[src/rtl/exp7_pkg_detector.sv]
// Shared definitions for the jogada detector: FSM state encoding, default
// debounce length and the one-hot test used to validate a debounced press.
package exp7_pkg_detector;

    localparam int DEBOUNCE_CYCLES_PADRAO = 50000;

    typedef enum logic [2:0] {
        INICIAL        = 3'd0,
        ESPERA_PRESS   = 3'd1,
        DEBOUNCE_PRESS = 3'd2,
        EMITE          = 3'd3,
        ESPERA_SOLTA   = 3'd4,
        DEBOUNCE_SOLTA = 3'd5
    } estado_t;

    // True when exactly one bit is set; callers zero-extend narrower buses.
    function automatic logic eh_one_hot(input logic [31:0] vec);
        return (vec != 32'd0) && ((vec & (vec - 32'd1)) == 32'd0);
    endfunction

endpackage

[src/rtl/exp7_contador_debounce.sv]
// Debounce counter: clear has priority over count; fim flags the last
// count of a stable window so the FSM can leave the debounce state.
module exp7_contador_debounce #(
    parameter int DEBOUNCE_CYCLES = 50000,
    parameter int CNT_W           = 16
) (
    input  logic clock,
    input  logic reset,
    input  logic zera,
    input  logic conta,
    output logic fim
);

    logic [CNT_W-1:0] valor_reg;

    always_ff @(posedge clock) begin
        if (reset || zera) begin
            valor_reg <= '0;
        end else if (conta) begin
            valor_reg <= valor_reg + CNT_W'(1);
        end
    end

    assign fim = (valor_reg == CNT_W'(DEBOUNCE_CYCLES - 1));

endmodule

[src/rtl/exp7_detector_jogada.sv]
// Button front end for the memory game: synchronizes and debounces botoes
// and reports one accepted press per push to the control unit.
module exp7_detector_jogada
    import exp7_pkg_detector::*;
#(
    parameter int N_BOTOES        = 4,
    parameter int DEBOUNCE_CYCLES = DEBOUNCE_CYCLES_PADRAO,
    parameter int CNT_W           = 16
) (
    input  logic                clock,
    input  logic                reset,
    input  logic [N_BOTOES-1:0] botoes,
    input  logic                habilita,
    output logic                jogada_feita,
    output logic [N_BOTOES-1:0] jogada,
    output logic                jogada_invalida,
    output logic                ocupado,
    output logic [2:0]          db_estado
);

    logic [N_BOTOES-1:0] meta_reg;
    logic [N_BOTOES-1:0] sinc_reg;
    logic [N_BOTOES-1:0] amostra_reg;
    logic [N_BOTOES-1:0] amostra_next;
    logic [N_BOTOES-1:0] jogada_reg;
    logic [N_BOTOES-1:0] jogada_next;
    estado_t             estado_reg;
    estado_t             estado_next;
    logic                zera;
    logic                conta;
    logic                fim;
    logic                amostra_valida;

    always_ff @(posedge clock) begin
        if (reset) begin
            meta_reg <= '0;
            sinc_reg <= '0;
        end else begin
            meta_reg <= botoes;
            sinc_reg <= meta_reg;
        end
    end

    exp7_contador_debounce #(
        .DEBOUNCE_CYCLES(DEBOUNCE_CYCLES),
        .CNT_W          (CNT_W)
    ) u_contador (
        .clock(clock),
        .reset(reset),
        .zera (zera),
        .conta(conta),
        .fim  (fim)
    );

    always_ff @(posedge clock) begin
        if (reset) begin
            estado_reg  <= INICIAL;
            amostra_reg <= '0;
            jogada_reg  <= '0;
        end else begin
            estado_reg  <= estado_next;
            amostra_reg <= amostra_next;
            jogada_reg  <= jogada_next;
        end
    end

    assign amostra_valida = eh_one_hot(32'(amostra_reg));

    always_comb begin
        estado_next  = estado_reg;
        amostra_next = amostra_reg;
        jogada_next  = jogada_reg;
        zera         = 1'b0;
        conta        = 1'b0;
        case (estado_reg)
            // Start by demanding a release so a button held through reset never counts.
            INICIAL: estado_next = ESPERA_SOLTA;
            ESPERA_PRESS: begin
                if (sinc_reg != '0) begin
                    amostra_next = sinc_reg;
                    zera         = 1'b1;
                    estado_next  = DEBOUNCE_PRESS;
                end
            end
            DEBOUNCE_PRESS: begin
                if (sinc_reg == '0) begin
                    estado_next = ESPERA_PRESS;
                end else if (sinc_reg != amostra_reg) begin
                    amostra_next = sinc_reg;
                    zera         = 1'b1;
                end else if (fim) begin
                    estado_next = EMITE;
                end else begin
                    conta = 1'b1;
                end
            end
            EMITE: begin
                if (habilita && amostra_valida) begin
                    jogada_next = amostra_reg;
                end
                estado_next = ESPERA_SOLTA;
            end
            ESPERA_SOLTA: begin
                if (sinc_reg == '0) begin
                    zera        = 1'b1;
                    estado_next = DEBOUNCE_SOLTA;
                end
            end
            DEBOUNCE_SOLTA: begin
                if (sinc_reg != '0) begin
                    estado_next = ESPERA_SOLTA;
                end else if (fim) begin
                    estado_next = ESPERA_PRESS;
                end else begin
                    conta = 1'b1;
                end
            end
            default: estado_next = INICIAL;
        endcase
    end

    assign jogada_feita    = (estado_reg == EMITE) && habilita && amostra_valida;
    assign jogada_invalida = (estado_reg == EMITE) && habilita && !amostra_valida;
    assign ocupado         = (estado_reg == DEBOUNCE_PRESS) || (estado_reg == EMITE) ||
                             (estado_reg == ESPERA_SOLTA)   || (estado_reg == DEBOUNCE_SOLTA);
    assign jogada          = jogada_reg;
    assign db_estado       = estado_reg;

endmodule

[config.mk]
export PLATFORM = ihp-sg13g2
export DESIGN_NAME = exp7_detector_jogada
export DESIGN_NICKNAME = d
export VERILOG_FILES = /design/src/rtl/exp7_pkg_detector.sv /design/src/rtl/exp7_contador_debounce.sv /design/src/rtl/exp7_detector_jogada.sv
export SDC_FILE = /design/constraint.sdc
export NUM_CORES = 1
export LEC_CHECK = 0
export ABC_AREA = 1
export BUFFER_PORTS_ARGS = -buffer_cell sg13g2_buf_2
export CORE_MARGIN = 25
export CORE_UTILIZATION = 53
export DETAILED_ROUTE_END_ITERATION = 12
export PLACE_DENSITY_LB_ADDON = 0.2
export SYNTH_ARGS = -nofsm -noshare
export SYNTH_HDL_FRONTEND = slang
export SYNTH_SLANG_ARGS = --single-unit
[constraint.sdc]
create_clock -name clock -period 1.1 [get_ports clock]
set_input_delay 0.165 -clock clock [delete_from_list [all_inputs] [get_ports clock]]
set_output_delay 0.165 -clock clock [all_outputs]
set_load 0.05 [all_outputs]
==> results.yml, run 1 <==
run_status:
  status: "finished with violations"
  violations: "setup timing"
sta:
  grt_setup_unrepaired: "yes"
  finalHoldViolations: 0
  setup_viol: 20
  final.setup.worst_slack_ns: -0.125
  skew_ns: 0.00624
  worstMarginPinSlew_ns: 0.187
  slew-limit-headroom_pct: 92.6
  finalCriticalPeriod_ns: 1.22
  final.period_utilization_pct: 111
  setup-tns-final_ns: -2.06
  fmaxAchievable_mhz: 817
  holdWs_ns: 0.0902
  finalMaxSlewViolations: 0
  drv_fanout: 0
synth:
  synth_top_cell_area_share_pct: 48.2
  postSynthCellCount: 224
  ys.flop_type: "dfrbpq_1"
  synthTopCellsByCount: "dfrbpq_1, nand2_1, nand3_1"
  synth_area_per_cell_um2: 15.9
  synth.most_common_cell: "dfrbpq_1"
  ys_types: 26
  synth_area_um2: 3550
  yosysTopAreaCell: "dfrbpq_1"
  yosys_warnings: 1
  synthTopCellsByArea: "dfrbpq_1, nand3_1, xnor2_1"
  yosysSeqAreaShare_pct: 48.2
  ys_ff_latch: 35
worst_setup_path:
  crit_path_end_kind: "flop"
  start_kind: "flop"
  worst_path_max_delay_cell: "dfrbpq_1"
  crit_top_cell: "nand2_2"
  cp_max_fo: 7
  critPathKind: "flop to flop"
  crit_chain: "nor2_2 > nand3_1 > nor4_2 > nand4_1 > nand2_2 > nand2_2 > buf_4 > buf_8 > nand2_2 > a21oi_2"
  slowest_delay_ns: 0.18
  critPathArrivalTime_ns: 1.33
  worstPathRequired_ns: 1.21
route:
  vias_per_cell: 5.02
  ant_nets: 0
  drcViolationCount: 0
  drt-initial-drc-count: 83
  dr.pass1.iters: 4
  vias: 1813
  totalWireLength_mm: 6.50
  wl_per_cell_um: 18.0
placement:
  placement.io_buffers: 16
  gp_congestion: 0.485
  place.detailed.hpwl_mm: 4.33
  place_inst: 328
cts:
  cts_buffers: 9
  cts_tree: "done"
  clk_path_buf_depth: 2
  cts-root-buf: "buf_4"
  cts.htree.levels: 3
  clock_latency_ns: 0.22
  clock-sinks: 35
  path_clk_slew_ns: 0.04
global_routing:
  overflow: 0
  grt_pass1_wl_mm: 9.69
  gr-usage-all-layers_pct: 4.85
  antenna_found_initial: 0
  grt_start_max_net_pins: 9
  grt_pass1_vias: 1757
floorplan:
  io_pins: 17
  rows: 21
  fp.dieArea_um2: 17400
  core_area_um2: 6440
  die_y_um: 132
  nWellTaps: 0
  dieWidth_um: 132
  start_util_pct: 55.2
pwr:
  power_density_nw_per_um2: 647
  ir_drop_mv: 5.31
  p_total_mw: 3.18
  leakagePower_nw: 127
run:
  drv_cap: 0
finish:
  fin_util_pct: 76.2
  largest_reg_flops: 16
  antenna_cells: 0
  nets: 363
  drive_above_1_share_pct: 31.6
  fin_cells: 361
  fillers: 286
  syn_to_final_growth_pct: 38.1
min_path:
  hp-class: "input port to flop"
[power by group]
part / internal (mW) / total [mW] / switching [mW]
Combinational: 0.274 / 0.678 / 0.404
Sequential: 1.82 / 1.85 / 0.0378
Clock: 0.334 / 0.645 / 0.311
Total: 2.42 / 3.18 / 0.754
[layout make-up]
| class | instances | area, um2 | share of cell area, % |
|---|---|---|---|
| multi-input cells | 164 | 1740 | 35.4 |
| flip-flops and latches | 35 | 1740 | 35.4 |
| repair buffers | 92 | 873 | 17.8 |
| tie cells | 35 | 254 | 5.17 |
| clock buffers | 11 | 145 | 2.96 |
| inverters | 19 | 134 | 2.73 |
| clock inverters | 5 | 27.2 | 0.554 |
[final timing paths]
kind | from | end | slack [ns] | cells after the start
setup / recovery | u_contador.valor_reg[12] | u_contador.valor_reg[7] | -0.12 | 10
hold / removal | reset | db_estado[1] | 0.09 | 2
setup reg to reg | u_contador.valor_reg[12] | u_contador.valor_reg[7] | -0.12 | 10
hold reg to reg | meta_reg[3] | sinc_reg[3] | 0.26 | 1
[worst max-delay path, delay by kind of cell (launching register included)]
family	cells	cell delay, ns
simple gates	7	0.70
flops	1	0.18
compound gates	1	0.05
buf+inv	2	0.17
[cells in the final DEF (no fill, tap or decap), types with 5 or more instances in the layout]
cell and instances:
dfrbpq_1 23, xor2_1 7, dfrbpq_2 12, buf_4 13
nand2_1 15, o21ai_1 11, inv_2 5, tiehi 35
inv_1 15, xnor2_1 13, buf_2 25, nand3_1 21
a21oi_1 17, nor2_1 12, nand2_2 22, buf_1 57
buf_8 8, nor2b_1 11, a21oi_2 13
[layer usage]
metal	GRT usage [%]	share of wire [%]	wire [um]	up-vias
Metal1	-	-	-	1011
Metal2	12.5	54	3530	763
Metal3	7.46	41	2660	36
Metal4	0	4.3	277	3
Metal5	0	0.45	29	-
[stage by stage]
step	worst slack [ns]	instance area, um2
detailed placement	-0.115	4390
global route	-0.253	4910
finish	-0.125	4910
floorplan	-0.0231	3840
global placement	-0.0780	4390
CTS	-0.102	4680
[logic make-up after synthesis]
group,after synthesis,synth area share (%)
compound gates,42,12.3
xor+xnor,20,8.17
buf+inv,24,4.70
other cells,1,0.204
simple gates,102,26.4
flops,35,48.2
[what timing repair did]
action	4_1_cts	5_1_grt
setup endpoints to repair	24	27
hold buffers	0	0
pin swaps	5	20
setup buffers	4	13
resized for setup	21	30
No activity file was read; power rests on OpenSTA's default activity.
==> inputs of run 2 (changes only) <==
--- a/config.mk
+++ b/config.mk
@@ -5,7 +5,6 @@
 export SDC_FILE = /design/constraint.sdc
 export NUM_CORES = 1
 export LEC_CHECK = 0
-export ABC_AREA = 1
 export BUFFER_PORTS_ARGS = -buffer_cell sg13g2_buf_2
 export CORE_MARGIN = 25
 export CORE_UTILIZATION = 53
==> run 2 against run 1 <==
Effect of this change: the flow still finishes with violations (setup timing); flip-flop and latch count stayed put; power down 16%; sequential share of layout area is 0.52 points lower; register-to-register slack is essentially flat; synthesized cell count rose by 3.6%; first-iteration DRC count rose by 12%; cell area is 0.96% higher; clock skew grew 0.0042 ns; via count up 5.0%; wire length is 7.4% higher; core utilization fell by 1.9 points; synthesized area increased by 6.5%.
==> results.yml, run 2 <==
synth:
  ys_types: 30
  ys_ff_latch: 35
  synth_area_um2: 3790
  synth_area_per_cell_um2: 16.3
  synth_compound_area_share_pct: 12.0
  synthTopCellsByCount: "dfrbpq_1, nor3_1, nor2_1"
  synthTopCellsByArea: "dfrbpq_1, mux2_1, nor3_1"
  ys.flop_type: "dfrbpq_1"
  postSynthCellCount: 232
  synth_mux_area_share_pct: 5.27
  synth.most_common_cell: "dfrbpq_1"
  synth-simple-area-share_pct: 27.4
  synth_comb_area_leader: "simple AND/OR/NAND/NOR gates"
  yosys_warnings: 1
  synth_top_cell_area_share_pct: 45.3
  synth-xor-area-share_pct: 2.68
  yosysSeqAreaShare_pct: 45.3
  yosysTopAreaCell: "dfrbpq_1"
run_status:
  violations: "setup timing"
  status: "finished with violations"
global_routing:
  grt_use_metal3_pct: 8.65
  antenna_found_initial: 0
  grt_start_max_net_pins: 9
  gr-usage-all-layers_pct: 5.56
  grt_pass1_wl_mm: 11.2
  metal4_usage_pct: 0.0770
  overflow: 0
  grt_pass1_vias: 1890
  grt.busiest_layer: "Metal2"
  metal2_usage_pct: 14.2
pwr:
  ir_drop_mv: 5.58
  power_density_nw_per_um2: 540
  leakagePower_nw: 135
route:
  totalWireLength_mm: 6.98
  drt-initial-drc-count: 93
  vias: 1904
  dr.pass1.iters: 4
  drcViolationCount: 0
  ant_nets: 0
  wl_per_cell_um: 20.0
  vias_per_cell: 5.46
placement:
  placement.io_buffers: 16
  place.detailed.hpwl_mm: 5.16
  placed_cell_area_um2: 4460
  gp_congestion: 0.497
sta:
  grt_setup_unrepaired: "yes"
  slew-limit-headroom_pct: 93.4
  skew_ns: 0.0104
  setup_viol: 23
  setup-tns-final_ns: -1.74
  finalMaxSlewViolations: 0
  worstMarginPinSlew_ns: 0.166
  drv_fanout: 0
  finalHoldViolations: 0
  final.setup.worst_slack_ns: -0.131
  finalCriticalPeriod_ns: 1.23
  holdWs_ns: 0.0905
  fmaxAchievable_mhz: 812
  final.period_utilization_pct: 112
finish:
  fillers: 315
  syn_to_final_growth_pct: 30.9
  antenna_cells: 0
  largest_reg_flops: 16
  layout_common_cells: "buf_1, tiehi, dfrbpq_1"
  final_area_um2: 4960
  mostFrequentLayoutCell: "buf_1"
  nets: 351
  drive_above_1_share_pct: 24.6
worst_setup_path:
  start_kind: "flop"
  critPathArrivalTime_ns: 1.07
  worst_path_max_delay_cell: "dfrbpq_2"
  rrSetupSlack_ns: -0.12
  endpoint: "jogada_feita"
  worstPathRequired_ns: 0.94
  crit_top_cell: "buf_8"
  critPathKind: "flop to output pin"
  crit_chain: "buf_8 > buf_1 > nor3_2 > nor2_1 > a21oi_2 > and3_2 > buf_8"
  crit_path_end_kind: "output pin"
  startpoint: "amostra_reg[1]"
  slowest_delay_ns: 0.20
  rr_startpoint: "amostra_reg[2]"
  cp_max_fo: 4
  r2r_end: "u_contador.valor_reg[0]"
  rr_worst_depth: 8
floorplan:
  rows: 21
  fp.dieArea_um2: 18100
  core_area_um2: 6670
  nWellTaps: 0
  io_pins: 17
  start_util_pct: 56.8
  die_y_um: 135
  dieWidth_um: 135
cts:
  clk_path_buf_depth: 2
  ctsHoldBuffers: 0
  clock-sinks: 35
  cts.htree.levels: 3
  clock_latency_ns: 0.23
  cts_buffers: 9
  cts_tree: "done"
  path_clk_slew_ns: 0.04
  cts-root-buf: "buf_4"
run:
  drv_cap: 0
min_path:
  hp-class: "input port to flop"
  min_path_cells: 2
==> run 2: changes by cell type after synthesis, moves of 8 or more <==
cell and delta:
nand3_1 -13, xnor2_1 -8, or3_1 +11, a21oi_1 -8, nand2_1 -14, mux2_1 +11, nor3_1 +17, nand2_2 -15
==> run 2: worst max-delay path, delay by kind of cell (launching register included) <==
family          cells  cell delay, ns
simple gates        3            0.31
buf+inv             3            0.25
compound gates      1            0.08
flops               1            0.20
==> run 2: logic make-up after synthesis <==
group / count (synthesis)
and+or+nand+nor: 107
other: 1
muxes: 11
AOI/OAI and AO/OA: 42
xor gates and xnor gates: 7
DFF: 35
buffers and inverters: 29
==> run 2: metrics by stage <==
step,total power [mW],utilization (%),worst slack [ns],cells
2_1_floorplan,1.92,-,-0.0313,266
3_3_place_gp,1.99,66.9,-0.0501,325
3_5_place_dp,1.99,66.9,-0.104,325
4_1_cts,2.66,72.4,-0.137,348
5_1_grt,2.78,74.3,-0.218,349
6_report,2.67,74.3,-0.131,349
==> run 2: timing repair <==
action	4_1_cts	5_1_grt
setup buffers	7	1
resized for setup	25	21
pin swaps	17	6
setup endpoints to repair	27	29
==> run 2: report_power, final <==
part	switching, mW	total, mW	internal (mW)
logic	0.143	0.259	0.115
registers	0.0123	1.76	1.75
clock network	0.321	0.654	0.334
==> run 2: cell type report <==
type / count / area [um2] / share of cell area, %
Multi-Input combinational cell: 167 / 1910 / 38.5
Sequential cell: 35 / 1730 / 34.8
Timing Repair Buffer: 80 / 806 / 16.3
Tie cell: 35 / 254 / 5.12
Clock buffer: 11 / 145 / 2.93
Inverter: 16 / 87.1 / 1.76
Clock inverter: 5 / 27.2 / 0.549
==> run 2: how the worst min path moves through the flow <==
stage                      from           to
global route          botoes[3]  meta_reg[3]
floorplan           meta_reg[0]  sinc_reg[0]
finish                botoes[2]  meta_reg[2]
detailed placement  meta_reg[2]  sinc_reg[2]
CTS                   botoes[2]  meta_reg[2]
global placement    meta_reg[3]  sinc_reg[3]
==> run 2: routing by layer <==
metal	routed length, um	share of wire (%)	vias up
Metal5	0	0	-
Metal4	194	2.8	0
Metal3	2900	42	33
Metal2	3880	56	840
Metal1	-	-	1031
==> inputs of run 3 (changes only) <==
--- a/config.mk
+++ b/config.mk
@@ -6,6 +6,7 @@
 export NUM_CORES = 1
 export LEC_CHECK = 0
 export BUFFER_PORTS_ARGS = -buffer_cell sg13g2_buf_2
+export CORE_ASPECT_RATIO = 1.5
 export CORE_MARGIN = 25
 export CORE_UTILIZATION = 53
 export DETAILED_ROUTE_END_ITERATION = 12
==> run 3 against run 2 <==
Effect of this change: the run still ends with setup timing unresolved; via count rose by 7.6%; flip-flop and latch count is the same; sequential power barely moved; cell count up 6.3%; cell area grew 5.6%; critical path depth increased by 1; setup slack worse by 0.011 ns; count of clock-buffer cells in the layout unchanged; power is 1.3% higher; sequential share of layout area shrank 1.7 points; largest power group unchanged.
==> results.yml, run 3 (same netlist as run 2, synthesis figures left out) <==
route:
  wl_metal3_mm: 2.71
  dr.pass1.iters: 4
  drt-initial-drc-count: 141
  drcViolationCount: 0
  vias: 2048
  wl_metal4_um: 535
  totalWireLength_mm: 7.79
  vias_per_cell: 5.52
  routed.top_layer: "Metal5"
  ant_nets: 0
  wl_per_cell_um: 21.0
  wl_metal2_mm: 4.51
floorplan:
  start_util_pct: 54.4
  fp.dieArea_um2: 18300
  core_area_um2: 6960
  die_y_um: 154
  nWellTaps: 0
  rows: 27
  io_pins: 17
  dieWidth_um: 119
worst_setup_path:
  crit_path_end_kind: "flop"
  cp_max_fo: 4
  start_kind: "flop"
  critPathArrivalTime_ns: 1.34
  rr_worst_depth: 8
  rrSetupSlack_ns: -0.14
  worstPathRequired_ns: 1.20
  critPathKind: "flop to flop"
cts:
  cts.htree.levels: 3
  ctsHoldBuffers: 0
  cts_tree: "done"
  path_clk_slew_ns: 0.04
  cts-root-buf: "buf_4"
  clock-sinks: 35
  cts_buffers: 9
  clock_latency_ns: 0.22
  clk_path_buf_depth: 2
global_routing:
  grt_start_max_net_pins: 9
  grt_pass1_wl_mm: 12.3
  gr-usage-all-layers_pct: 6.06
  overflow: 0
  grt_pass1_vias: 1967
  antenna_found_initial: 0
sta:
  drv_fanout: 0
  finalCriticalPeriod_ns: 1.24
  setup_viol: 27
  finalMaxSlewViolations: 0
  finalHoldViolations: 0
  slew-limit-headroom_pct: 91.7
  fmaxAchievable_mhz: 805
  grt_setup_unrepaired: "yes"
  setup-tns-final_ns: -2.66
  final.period_utilization_pct: 113
  final.setup.worst_slack_ns: -0.142
  worstMarginPinSlew_ns: 0.208
  skew_ns: 0.00848
finish:
  mostFrequentLayoutCell: "buf_1"
  nets: 373
  layout_common_cells: "buf_1, tiehi, dfrbpq_1"
  drive_above_1_share_pct: 28.6
  syn_to_final_growth_pct: 38.3
  antenna_cells: 0
  largest_reg_flops: 16
placement:
  placement.io_buffers: 16
  place.detailed.hpwl_mm: 5.31
  gp_congestion: 0.500
pwr:
  p_total_mw: 2.71
  internal-power_mw: 2.22
  switching_power_mw: 0.492
  pwr-share-clk_pct: 24.1
  leakagePower_nw: 138
  swShare_pct: 18.2
  ir_drop_mv: 4.81
  power_density_nw_per_um2: 517
  pwr-share-comb_pct: 10.8
  sequentialPowerShare_pct: 65.1
min_path:
  min_path_cells: 2
  hp-class: "input port to flop"
run:
  drv_cap: 0
run_status:
  violations: "setup timing"
  status: "finished with violations"
[run 3: cell count changes in the layout (fill, tap and decap cells not counted), moves of 2 or more]
| cell | before | now |
|---|---|---|
| a21oi_1 | 4 | 2 |
| buf_1 | 45 | 66 |
| nor3_2 | 11 | 21 |
| a21oi_2 | 16 | 18 |
| dfrbpq_1 | 28 | 24 |
| nor3_1 | 11 | 1 |
| dfrbpq_2 | 7 | 11 |
[run 3: power groups by stage]
stage / Clock (mW) / Combinational (mW) / Sequential, mW
2_1_floorplan: 0 / 0.131 / 1.79
3_3_place_gp: 0 / 0.217 / 1.78
3_5_place_dp: 0 / 0.222 / 1.78
4_1_cts: 0.678 / 0.268 / 1.76
5_1_grt: 0.753 / 0.319 / 1.76
6_report: 0.653 / 0.293 / 1.76
[run 3: final timing paths]
check	start	end
worst max-delay path	sinc_reg[2]	u_contador.valor_reg[2]
worst min-delay path	botoes[1]	meta_reg[1]
worst max register to register	sinc_reg[2]	u_contador.valor_reg[2]
worst min register to register	meta_reg[1]	sinc_reg[1]
[run 3: what timing repair did]
| item | CTS | global route |
|---|---|---|
| pin swaps | 20 | 21 |
| setup endpoints to repair | 27 | 29 |
| setup buffers | 8 | 15 |
| resized for setup | 53 | 15 |
[run 3: final cells by class]
type / count / area, um2
repair buffers: 102 / 982
clock buffers: 11 / 145
inverters: 16 / 87.1
clock inverters: 5 / 27.2
fillers: 316 / 1720
tie cells: 35 / 254
multi-input cells: 167 / 2010
flip-flops and latches: 35 / 1730
[run 3: per-stage QoR]
stage / utilization [%] / worst slack [ns] / cells / area, um2 / hold slack [ns]
finish: 75.3 / -0.142 / 371 / 5240 / 0.0925
global route: 75.3 / -0.245 / 371 / 5240 / 0.0629
CTS: 72.9 / -0.136 / 357 / 5070 / 0.0757
detailed placement: 65.3 / -0.122 / 333 / 4550 / 0.249
global placement: 65.3 / -0.101 / 333 / 4550 / 0.249
floorplan: - / -0.0313 / 266 / 4060 / 0.246
[run 3: metal layers]
metal   vias to the layer above  global-route usage (%)
Metal5                        -                       0
Metal4                        3                   0.128
Metal3                       65                    7.59
Metal2                      898                    17.7
Metal1                     1082                       -
[run 3: critical path, cell delays in order (launching register included)]
cell and delay [ns]:
dfrbpq_2 0.19, buf_2 0.08, nor4_2 0.22, nor3_2 0.09, buf_2 0.10, a21oi_2 0.15
buf_2 0.14, or3_1 0.10, a21oi_2 0.06
